===== src/rtl/alu_muldiv_sequencer_pkg.sv =====
// Shared encodings for the multi-cycle MUL/DIVU/REMU sequencer:
// operation codes, FSM states and the shared-ALU control values.
package alu_muldiv_sequencer_pkg;

    typedef enum logic [1:0] {
        OP_MUL  = 2'b00,
        OP_DIVU = 2'b01,
        OP_REMU = 2'b10,
        OP_RSVD = 2'b11
    } op_e;

    typedef enum logic [1:0] {
        S_IDLE,
        S_MUL,
        S_DIV,
        S_DONE
    } state_e;

    localparam logic [2:0] ALU_ADD = 3'b000;
    localparam logic [2:0] ALU_SUB = 3'b001;

endpackage


===== src/rtl/alu_muldiv_sequencer_if.sv =====
// Execute-stage request/result bundle plus the borrowed shared-ALU operand path.
// master = pipeline side (including the external ALU), slave = sequencer.
interface alu_muldiv_sequencer_if #(
    parameter int DATA_WIDTH = 32
);
    logic                  StartE;
    logic [1:0]            OpE;
    logic [DATA_WIDTH-1:0] RD1E;
    logic [DATA_WIDTH-1:0] RD2E;
    logic                  FlushE;
    logic [DATA_WIDTH-1:0] AluOut;
    logic                  AluOwn;
    logic [DATA_WIDTH-1:0] AluSrcA;
    logic [DATA_WIDTH-1:0] AluSrcB;
    logic [2:0]            AluCtrl;
    logic                  StallMD;
    logic                  DoneMD;
    logic [DATA_WIDTH-1:0] ResultMD;

    modport master (
        output StartE, OpE, RD1E, RD2E, FlushE, AluOut,
        input  AluOwn, AluSrcA, AluSrcB, AluCtrl, StallMD, DoneMD, ResultMD
    );

    modport slave (
        input  StartE, OpE, RD1E, RD2E, FlushE, AluOut,
        output AluOwn, AluSrcA, AluSrcB, AluCtrl, StallMD, DoneMD, ResultMD
    );
endinterface


===== src/rtl/alu_muldiv_sequencer.sv =====
// Iterative shift-add multiplier and restoring divider that borrow the shared
// Execute-stage ALU for one add/subtract per cycle, stalling the front end meanwhile.
module alu_muldiv_sequencer
    import alu_muldiv_sequencer_pkg::*;
#(
    parameter int DATA_WIDTH = 32,
    parameter int CNT_WIDTH  = 6
) (
    input  logic                         clk,
    input  logic                         rst,
    alu_muldiv_sequencer_if.slave        bus
);

    state_e                r_state;
    state_e                w_next_state;
    op_e                   r_op;
    logic [CNT_WIDTH-1:0]  r_count;
    logic [DATA_WIDTH-1:0] r_acc;
    logic [DATA_WIDTH-1:0] r_mcand;
    logic [DATA_WIDTH-1:0] r_mplier;
    logic [DATA_WIDTH-1:0] r_rem;
    logic [DATA_WIDTH-1:0] r_quo;
    logic [DATA_WIDTH-1:0] r_divisor;

    op_e                   w_op;
    logic                  w_start_ok;
    logic                  w_accept;
    logic                  w_div_zero;
    logic                  w_last;
    logic [DATA_WIDTH-1:0] w_rem_shift;
    logic                  w_div_take;

    assign w_op        = op_e'(bus.OpE);
    assign w_start_ok  = bus.StartE && (w_op != OP_RSVD);
    assign w_accept    = w_start_ok && !bus.FlushE;
    assign w_div_zero  = (bus.RD2E == '0);
    assign w_last      = (r_count == CNT_WIDTH'(DATA_WIDTH - 1));
    assign w_rem_shift = {r_rem[DATA_WIDTH-2:0], r_quo[DATA_WIDTH-1]};
    // A set rem MSB means the true 33-bit partial remainder already exceeds the divisor.
    assign w_div_take  = r_rem[DATA_WIDTH-1] || (w_rem_shift >= r_divisor);

    always_ff @(posedge clk) begin
        if (rst) begin
            r_state <= S_IDLE;
        end else begin
            r_state <= w_next_state;
        end
    end

    always_comb begin
        w_next_state = r_state;
        case (r_state)
            S_IDLE: begin
                if (w_accept) begin
                    if (w_op == OP_MUL) begin
                        w_next_state = S_MUL;
                    end else if (w_div_zero) begin
                        w_next_state = S_DONE;
                    end else begin
                        w_next_state = S_DIV;
                    end
                end
            end
            S_MUL, S_DIV: begin
                if (bus.FlushE) begin
                    w_next_state = S_IDLE;
                end else if (w_last) begin
                    w_next_state = S_DONE;
                end
            end
            S_DONE: w_next_state = S_IDLE;
            default: w_next_state = S_IDLE;
        endcase
    end

    always_ff @(posedge clk) begin
        if (rst) begin
            r_op      <= OP_MUL;
            r_count   <= '0;
            r_acc     <= '0;
            r_mcand   <= '0;
            r_mplier  <= '0;
            r_rem     <= '0;
            r_quo     <= '0;
            r_divisor <= '0;
        end else begin
            case (r_state)
                S_IDLE: begin
                    if (w_accept) begin
                        r_op    <= w_op;
                        r_count <= '0;
                        if (w_op == OP_MUL) begin
                            r_acc    <= '0;
                            r_mcand  <= bus.RD1E;
                            r_mplier <= bus.RD2E;
                        end else if (w_div_zero) begin
                            r_quo <= '1;
                            r_rem <= bus.RD1E;
                        end else begin
                            r_rem     <= '0;
                            r_quo     <= bus.RD1E;
                            r_divisor <= bus.RD2E;
                        end
                    end
                end
                S_MUL: begin
                    if (r_mplier[0]) begin
                        r_acc <= bus.AluOut;
                    end
                    r_mcand  <= r_mcand << 1;
                    r_mplier <= r_mplier >> 1;
                    r_count  <= r_count + CNT_WIDTH'(1);
                end
                S_DIV: begin
                    if (w_div_take) begin
                        r_rem <= bus.AluOut;
                        r_quo <= {r_quo[DATA_WIDTH-2:0], 1'b1};
                    end else begin
                        r_rem <= w_rem_shift;
                        r_quo <= {r_quo[DATA_WIDTH-2:0], 1'b0};
                    end
                    r_count <= r_count + CNT_WIDTH'(1);
                end
                default: begin
                end
            endcase
        end
    end

    always_comb begin
        bus.AluOwn   = 1'b0;
        bus.AluSrcA  = '0;
        bus.AluSrcB  = '0;
        bus.AluCtrl  = ALU_ADD;
        bus.StallMD  = 1'b0;
        bus.DoneMD   = 1'b0;
        bus.ResultMD = '0;
        case (r_state)
            S_IDLE: bus.StallMD = w_start_ok;
            S_MUL: begin
                bus.AluOwn  = 1'b1;
                bus.AluSrcA = r_acc;
                bus.AluSrcB = r_mcand;
                bus.AluCtrl = ALU_ADD;
                bus.StallMD = 1'b1;
            end
            S_DIV: begin
                bus.AluOwn  = 1'b1;
                bus.AluSrcA = w_rem_shift;
                bus.AluSrcB = r_divisor;
                bus.AluCtrl = ALU_SUB;
                bus.StallMD = 1'b1;
            end
            S_DONE: begin
                // A flush landing on the DONE cycle kills the result strobe.
                if (!bus.FlushE) begin
                    bus.DoneMD = 1'b1;
                    case (r_op)
                        OP_MUL:  bus.ResultMD = r_acc;
                        OP_DIVU: bus.ResultMD = r_quo;
                        OP_REMU: bus.ResultMD = r_rem;
                        default: bus.ResultMD = '0;
                    endcase
                end
            end
            default: begin
            end
        endcase
        if (rst) begin
            bus.AluOwn   = 1'b0;
            bus.AluSrcA  = '0;
            bus.AluSrcB  = '0;
            bus.AluCtrl  = ALU_ADD;
            bus.StallMD  = 1'b0;
            bus.DoneMD   = 1'b0;
            bus.ResultMD = '0;
        end
    end

endmodule


===== src/flat_wrapper.sv =====
// flat-port wrapper written by rule: the top's interface ports become plain ports
module alu_muldiv_sequencer_flat import alu_muldiv_sequencer_pkg::*;
#(
    parameter int DATA_WIDTH = 32,
    parameter int CNT_WIDTH  = 6
)
  (clk, rst, bus_StartE, bus_OpE, bus_RD1E, bus_RD2E, bus_FlushE, bus_AluOut, bus_AluOwn, bus_AluSrcA, bus_AluSrcB, bus_AluCtrl, bus_StallMD, bus_DoneMD, bus_ResultMD);
  alu_muldiv_sequencer_if #(.DATA_WIDTH(DATA_WIDTH)) bus_i ();
  input  logic clk;
  input  logic rst;
  input wire logic [$bits(bus_i.StartE)-1:0] bus_StartE;
  input wire logic [$bits(bus_i.OpE)-1:0] bus_OpE;
  input wire logic [$bits(bus_i.RD1E)-1:0] bus_RD1E;
  input wire logic [$bits(bus_i.RD2E)-1:0] bus_RD2E;
  input wire logic [$bits(bus_i.FlushE)-1:0] bus_FlushE;
  input wire logic [$bits(bus_i.AluOut)-1:0] bus_AluOut;
  output wire logic [$bits(bus_i.AluOwn)-1:0] bus_AluOwn;
  output wire logic [$bits(bus_i.AluSrcA)-1:0] bus_AluSrcA;
  output wire logic [$bits(bus_i.AluSrcB)-1:0] bus_AluSrcB;
  output wire logic [$bits(bus_i.AluCtrl)-1:0] bus_AluCtrl;
  output wire logic [$bits(bus_i.StallMD)-1:0] bus_StallMD;
  output wire logic [$bits(bus_i.DoneMD)-1:0] bus_DoneMD;
  output wire logic [$bits(bus_i.ResultMD)-1:0] bus_ResultMD;
  assign bus_i.StartE = bus_StartE;
  assign bus_i.OpE = bus_OpE;
  assign bus_i.RD1E = bus_RD1E;
  assign bus_i.RD2E = bus_RD2E;
  assign bus_i.FlushE = bus_FlushE;
  assign bus_i.AluOut = bus_AluOut;
  assign bus_AluOwn = bus_i.AluOwn;
  assign bus_AluSrcA = bus_i.AluSrcA;
  assign bus_AluSrcB = bus_i.AluSrcB;
  assign bus_AluCtrl = bus_i.AluCtrl;
  assign bus_StallMD = bus_i.StallMD;
  assign bus_DoneMD = bus_i.DoneMD;
  assign bus_ResultMD = bus_i.ResultMD;
  alu_muldiv_sequencer #(.DATA_WIDTH(DATA_WIDTH), .CNT_WIDTH(CNT_WIDTH)) u_core (.clk(clk), .rst(rst), .bus(bus_i));
endmodule

===== config.mk =====
export PLATFORM = ihp-sg13g2
export DESIGN_NAME = alu_muldiv_sequencer_flat
export DESIGN_NICKNAME = d
export VERILOG_FILES = /design/src/rtl/alu_muldiv_sequencer_pkg.sv /design/src/rtl/alu_muldiv_sequencer_if.sv /design/src/rtl/alu_muldiv_sequencer.sv /design/src/flat_wrapper.sv
export SDC_FILE = /design/constraint.sdc
export NUM_CORES = 1
export LEC_CHECK = 0
export BUFFER_PORTS_ARGS = -buffer_cell sg13g2_buf_2
export CORE_UTILIZATION = 60
export DETAILED_ROUTE_END_ITERATION = 7
export GPL_ROUTABILITY_DRIVEN = 0
export PLACE_DENSITY_LB_ADDON = 0.05
export REMOVE_ABC_BUFFERS = 1
export SETUP_SLACK_MARGIN = 0.2
export SLEW_MARGIN = 5
export SYNTH_ARGS = -nofsm -noshare
export SYNTH_HDL_FRONTEND = slang
export SYNTH_SLANG_ARGS = --single-unit

===== constraint.sdc =====
create_clock -name clk -period 1.7 [get_ports clk]
set_input_delay 0.085 -clock clk [delete_from_list [all_inputs] [get_ports clk]]
set_output_delay 0.085 -clock clk [all_outputs]
set_load 0.02 [all_outputs]

==> metrics.md, run 1 <==
| Metric | Value |
|---|---|
| GR Util All Layers | `between 10% and 20%` |
| P&R area growth vs syn | `28.97%` |
| Vias in the first global route | `14894` |
| First-pass GRT wire length | `~110000 µm` |
| Hold Slack | `0.01032 ns` |
| Post-Syn Area | `about 26000 µm²` |
| Area of the multi-input gates | `12720 µm²` |
| Syn avg cell area | `13.99 µm²` |
| Gr ovfl total | `0` |
| Final hold vios | `0` |
| Pins over their fanout limit | `0` |
| Reg area | `9936 µm²` |
| Vias per std cell | `6.362` |
| Pleak | `0.8042 µW` |
| Most frequent cell after synthesis | `nor2_1` |
| Final setup vio count | `0` |
| Detailed Route Iter0 Violations | `approximately 1500` |
| H-tree depth | `2` |
| Core area | `between 40000 and 50000 µm²` |
| Fill count | `between 1500 and 2000` |
| Post-Layout Cell Count | `2472` |
| Final slew viol count | `0` |
| Antenna Nets Post-Route | `0` |
| NetSw | `2888 µW` |
| Status | `completed` |
| Register bit total from synthesis | `about 200` |
| Final WS setup | `0.1227 ns` |
| Rows | `54` |
| CTS tree | `built` |
| Routed wire length | `72980 µm` |
| Max_cap viols | `0` |
| Clk buf depth | `3` |
| CP max FO | `7` |
| Clock root buffer | `buf_8` |
| Power density of the placed cells | `405.2 nW/µm²` |
| RSZ-0062 raised after global routing | `true` |
| Dpl cells | `2316` |
| Post-detail-place hpwl | `55710 µm` |
| Dominant synthesized flop cell | `dfrbpq_1` |
| Critical path class | `reg2reg` |
| Initial Util | `about 60%` |
| Die Y-Extent | `between 200 and 250 µm` |
| Largest net degree at the start of global routing | `9` |
| Count of different cell masters after synthesis | `40` |
| Post-synthesis sequential area ratio | `38.58%` |
| Pwr Total | `13410 µW` |
| Worst VDD drop | `24460 µV` |
| CP arrival | `about 1.7 ns` |
| Sw Share | `21.54%` |
| Total die area | `between 50000 and 60000 µm²` |
| Drc violations | `0` |
| Yosys top cell area share | `38.58%` |
| CTS buffer count | `31` |
| Syn Inst Count | `1834` |
| Antenna violations before repair | `0` |
| Normalized max-slew margin | `between 80% and 90%` |
| Min cycle time layout | `between 1.5 and 2 ns` |
| Synth warnings | `1` |
| Clk pwr share | `31.1%` |
| Startpoint class of the critical path | `flip-flop` |
| IO Count | `roughly 200` |
| Tcrit/Tclk final | `92.78%` |
| Wire per inst | `roughly 30 µm` |
| Worst slack, placed | `0.03269 ns` |
| Layout cell share with drive strength beyond 1 | `19.22%` |
| Nets | `2573` |
| Post-Route Utilization | `78.54%` |
| FMAX | `~630 MHz` |
| I/O Buffers | `roughly 200` |
| Synth top cells by count | `243 x nor2_1, 202 x dfrbpq_1, 191 x nand2_1` |
| First-pass iteration count of the detailed router | `5` |
| Synth area leader | `dfrbpq_1` |
| Top post-synthesis cells by area | `dfrbpq_1 39%, mux2_1 7.0%, nor2_1 6.9%, a21oi_1 6.0%, nand2_1 5.4%` |
| Worst setup EP type | `flip-flop` |
| # diodes | `0` |
| Worst Skew | `0.01472 ns` |
| Combinational fraction of design power | `between 10% and 20%` |
| Slew @ Worst Pin | `around 0.35 ns` |
| Worst-Skew Late Latency | `a little over 0.3 ns` |
| CTS clk-pin slew, worst paths | `around 0.030 ns` |
| Sequential share of power | `between 50% and 60%` |
| Vias | `15726` |
| Internal power | `10520 µW` |
| Worst hold path type | `in2reg` |
| Tap cell count | `0` |
| Width of the die | `241.8 µm` |
| CP required | `1.85 ns` |
| Sink Count | `approximately 200` |
-- cell usage in the layout, fill, tap and decap left out, drive strengths merged --
cell type / instances
buf: 600
or3: 1
nand2: 201
and3: 3
mux2: 99
nand4: 101
dlygate4sd3: 58
inv: 115
and2: 3
or4: 2
nor4: 16
dlygate4sd2: 2
a21o: 3
a21oi: 171
xor2: 6
xnor2: 1
o21ai: 116
a22oi: 78
nand2b: 31
or2: 4
tielo: 2
nor2: 244
tiehi: 202
nor2b: 29
dfrbpq: 202
nor3: 100
nand3: 43
and4: 6
nand3b: 23
a221oi: 10
-- flip-flops by register name, indices dropped and copies added (netlist names) --
| name | cells |
|---|---|
| u_core.r_acc | 32 |
| u_core.r_quo | 32 |
| u_core.r_divisor | 32 |
| u_core.r_mcand | 32 |
| u_core.r_op | 2 |
| u_core.r_count | 6 |
| u_core.r_state | 2 |
| u_core.r_mplier | 32 |
| u_core.r_rem | 32 |
-- power by group through the flow --
| stage | clock (µW) | combinational [µW] | sequential [µW] |
|---|---|---|---|
| 2_1_floorplan | 0 | 988 | 6980 |
| 3_3_place_gp | 0 | 1840 | 7020 |
| 3_5_place_dp | 0 | 1880 | 7030 |
| 4_1_cts | 4150 | 2010 | 6980 |
| 5_1_grt | 4330 | 2400 | 7010 |
| 6_report | 4170 | 2250 | 6990 |
-- cells by family after synthesis --
logic type,synth area share [%]
other,0.05658
AO/OA/AOI/OAI,14.18
multiplexers,7.002
AND/OR/NAND/NOR,27.06
flip-flops,38.58
XOR/XNOR,0.3961
buffers and inverters,12.72
-- worst paths after layout --
kind,end,cells past startpoint,start,slack [ns]
worst max register to register,u_core.r_rem[22]$_SDFFE_PP0P_,10,u_core.r_rem[6]$_SDFFE_PP0P_,0.12
worst min register to register,u_core.r_acc[14]$_SDFFE_PP0P_,2,u_core.r_acc[14]$_SDFFE_PP0P_,0.31
worst min-delay path,u_core.r_mcand[0]$_SDFFE_PP0P_,3,bus_RD1E[0],0.01
worst max-delay path,u_core.r_rem[22]$_SDFFE_PP0P_,10,u_core.r_rem[6]$_SDFFE_PP0P_,0.12
-- critical path, stage by stage, from the launching register on --
cell      delay (ns)
dfrbpq_1        0.18
nand2b_1        0.09
a221oi_1        0.24
nor2_1          0.09
a221oi_1        0.14
buf_2           0.14
a21oi_2         0.07
buf_8           0.10
buf_16          0.08
o21ai_1         0.09
nand4_1         0.19
-- layout make-up --
class / count / area share [%]
Clock buffer: 34 / 4.332
Inverter: 115 / 1.941
Sequential cell: 202 / 30.03
Timing Repair Buffer: 626 / 20.78
Tie cell: 204 / 4.474
Multi-Input combinational cell: 1291 / 38.45
-- per-layer routing --
| layer | share of wire (%) | wire length (µm) | vias to the layer above | GRT usage [%] |
|---|---|---|---|---|
| Metal1 | - | - | 7500 | - |
| Metal2 | 48 | 34690 | 7245 | 38.92 |
| Metal3 | 43 | 31330 | 959 | 24.70 |
| Metal4 | 9.2 | 6738 | 22 | 1.024 |
| Metal5 | 0.30 | 217 | - | 0 |
-- what timing repair did --
action	CTS	global route
setup buffers	20	42
gates resized for setup	64	137
pin swaps	17	53
cloned	0	0
endpoints found under the hold margin	68	0
hold buffers	60	0
endpoints found under the setup margin	149	178
-- per-stage QoR --
stage	setup TNS [ns]	area, µm²
after floorplan	-339.03	24490
after global placement	0	29140
after detailed placement	0	29140
after CTS	0	31940
after global routing	0	33090
final	0	33090
Note: power is estimated with default switching activity, not from simulation.
==> inputs of run 2 (changes only) <==
Settings changed: CORE_MARGIN from default to 20, SKIP_LAST_GASP from default to 1.
==> metrics.md, run 2 (synthesized netlist as in run 1, its figures left out) <==
| Metric | Value |
|---|---|
| Crit-path slowest cell | `a221oi_1` |
| Worst hold path type | `in2reg` |
| GR Util All Layers | `15.17% (-0.61 points)` |
| Pwr Total | `13570 µW (+1.2%)` |
| FMAX | `619.3 MHz (-2.3%)` |
| Most frequent cells in the layout | `257 x buf_2, 235 x nor2_1, 222 x buf_1` |
| Antenna violations before repair | `0 (unchanged)` |
| Width of the die | `246.8 µm (+2.1%)` |
| CTS clk-pin slew, worst paths | `0.03 ns (about the same)` |
| Worst setup EP type | `flip-flop` |
| Vias in the first global route | `14847 (-0.32%)` |
| H-tree depth | `2 (unchanged)` |
| Total die area | `60900 µm² (+4.2%)` |
| CP required | `1.85 ns (about the same)` |
| Worst VDD drop | `7792 µV (-68%)` |
| Final hold vios | `0 (unchanged)` |
| Die Y-Extent | `246.8 µm (+2.1%)` |
| Crit-path max cell delay | `0.25 ns (about the same)` |
| Tcrit/Tclk final | `94.98% (+2.2 points)` |
| CTS tree | `built` |
| Tap cell count | `0 (unchanged)` |
| First-pass GRT wire length | `108000 µm (+0.43%)` |
| Gr busiest metal | `Metal2` |
| Startpoint class of the critical path | `flip-flop` |
| Initial Util | `62.04% (+1.1 points)` |
| Final setup vio count | `0 (unchanged)` |
| Final slew viol count | `0 (unchanged)` |
| CP max FO | `6 (-1)` |
| Sink Count | `202 (unchanged)` |
| Slew @ Worst Pin | `0.2821 ns (-0.06533 ns)` |
| I/O Buffers | `201 (unchanged)` |
| Normalized max-slew margin | `88.75% (+2.6 points)` |
| Metal4 usage | `0.5561% (-0.47 points)` |
| P&R area growth vs syn | `30.83%` |
| Nets | `2593 (+0.78%)` |
| Vias | `15832 (+0.67%)` |
| Placed cell area | `29160 µm² (about the same)` |
| IO Count | `204 (unchanged)` |
| Clock root buffer | `buf_8` |
| Core area | `41350 µm² (-1.9%)` |
| Post-detail-place hpwl | `56430 µm (+1.3%)` |
| Worst path cell trace | `nand2b_1 > a221oi_1 > nor2_1 > a221oi_1 > buf_2 > a21oi_2 > buf_8 > buf_16 > o21ai_1 > nand4_1` |
| Worst Skew | `0.01018 ns (-0.004531 ns)` |
| Vias per std cell | `6.353 (-0.13%)` |
| Pins over their fanout limit | `0 (unchanged)` |
| Hold Slack | `0.02873 ns (+0.01842 ns)` |
| RSZ-0062 raised after global routing | `true` |
| Wire per inst | `29.80 µm (+0.95%)` |
| CP dominant cell by count | `a221oi_1` |
| Critical path class | `reg2reg` |
| Gr ovfl total | `0 (unchanged)` |
| First-pass iteration count of the detailed router | `5 (unchanged)` |
| # diodes | `0 (unchanged)` |
| Worst-Skew Late Latency | `0.31 ns (about the same)` |
| Min cycle time layout | `1.615 ns (+0.03738 ns)` |
| CP delay by family, top | `compound AO/OA/AOI/OAI gates` |
| Antenna Nets Post-Route | `0 (unchanged)` |
| Status | `completed` |
| Rows | `53 (-1.9%)` |
| GR Layer Usage Metal3 | `23.90% (-0.80 points)` |
| Largest net degree at the start of global routing | `9 (unchanged)` |
| CP arrival | `1.76 ns (+0.03 ns)` |
| CTS buffer count | `31 (unchanged)` |
| Commonest non-fill, non-tap cell in the layout | `buf_2` |
| Pleak | `0.7498 µW (-6.8%)` |
| Worst Path Buf+Inv | `3 (unchanged)` |
| Clk buf depth | `3 (unchanged)` |
| Final instance area | `33560 µm² (+1.4%)` |
| Setup TNS | `0 ns (unchanged)` |
| Routed wire length | `74260 µm (+1.8%)` |
| Max_cap viols | `0 (unchanged)` |
| Power density of the placed cells | `404.2 nW/µm² (-0.26%)` |
| Layout cell share with drive strength beyond 1 | `19.26% (+0.046 points)` |
| Detailed Route Iter0 Violations | `1340 (-9.8%)` |
| Grt Metal2 use | `37.76% (-1.2 points)` |
| Drc violations | `0 (unchanged)` |
==> run 2: cell types whose count changed in the layout (fill, tap and decap cells not counted), sizes merged <==
cell / delta
dlygate4sd2: -2
buf: +17
dlygate4sd3: +5
==> run 2: timing repair <==
action                                  CTS  global route
hold buffers                             63             0
hold endpoints to repair                 65             0
gates resized for setup                  83           125
setup buffers                            22            53
pin swaps                                19            79
endpoints found under the setup margin  163           123
==> run 2: layout make-up <==
class                      count  area [µm²]
multi-input combinational   1291       12670
timing repair buffer         646        7394
sequential                   202        9937
inverter                     115       647.7
clock buffer                  34        1433
fill                        1708        7786
tie                          204        1481
==> run 2: worst register-to-register path, stage by stage (launching register included) <==
cell and delay (ns):
dfrbpq_2 0.19, nand2b_1 0.09, a221oi_1 0.25, nor2_1 0.08, a221oi_1 0.13, buf_2 0.12
a21oi_2 0.10, buf_8 0.11, buf_16 0.08, o21ai_1 0.13, nand4_1 0.18
==> run 2: power by group <==
group          internal [µW]  switching, µW
Combinational           1150           1270
Clock                   2680           1470
Sequential              6820            168
==> run 2: layer usage <==
metal	up-vias	share of wire, %	routed length (µm)
Metal1	7535	-	-
Metal2	7344	49	36220
Metal3	922	43	32160
Metal4	31	7.7	5711
Metal5	-	0.24	178
==> run 2: worst paths after layout <==
path / from / slack (ns) / endpoint / cells after the start
max reg2reg: u_core.r_rem[7]$_SDFFE_PP0P_ / 0.09 / u_core.r_rem[17]$_SDFFE_PP0P_ / 10
min: bus_AluOut[20] / 0.03 / u_core.r_acc[20]$_SDFFE_PP0P_ / 3
min reg2reg: u_core.r_mplier[31]$_SDFFE_PP0P_ / 0.30 / u_core.r_mplier[31]$_SDFFE_PP0P_ / 2
max: u_core.r_rem[7]$_SDFFE_PP0P_ / 0.09 / u_core.r_rem[17]$_SDFFE_PP0P_ / 10
==> run 2: per-stage QoR <==
| stage | utilization, % | worst slack, ns | std cells |
|---|---|---|---|
| after floorplan | - | -2.522 | 1812 |
| after global placement | 70.52 | -0.01487 | 2320 |
| after detailed placement | 70.52 | 0.06019 | 2320 |
| after CTS | 77.73 | 0.1593 | 2439 |
| after global routing | 81.17 | -0.002236 | 2492 |
| final | 81.17 | 0.08536 | 2492 |
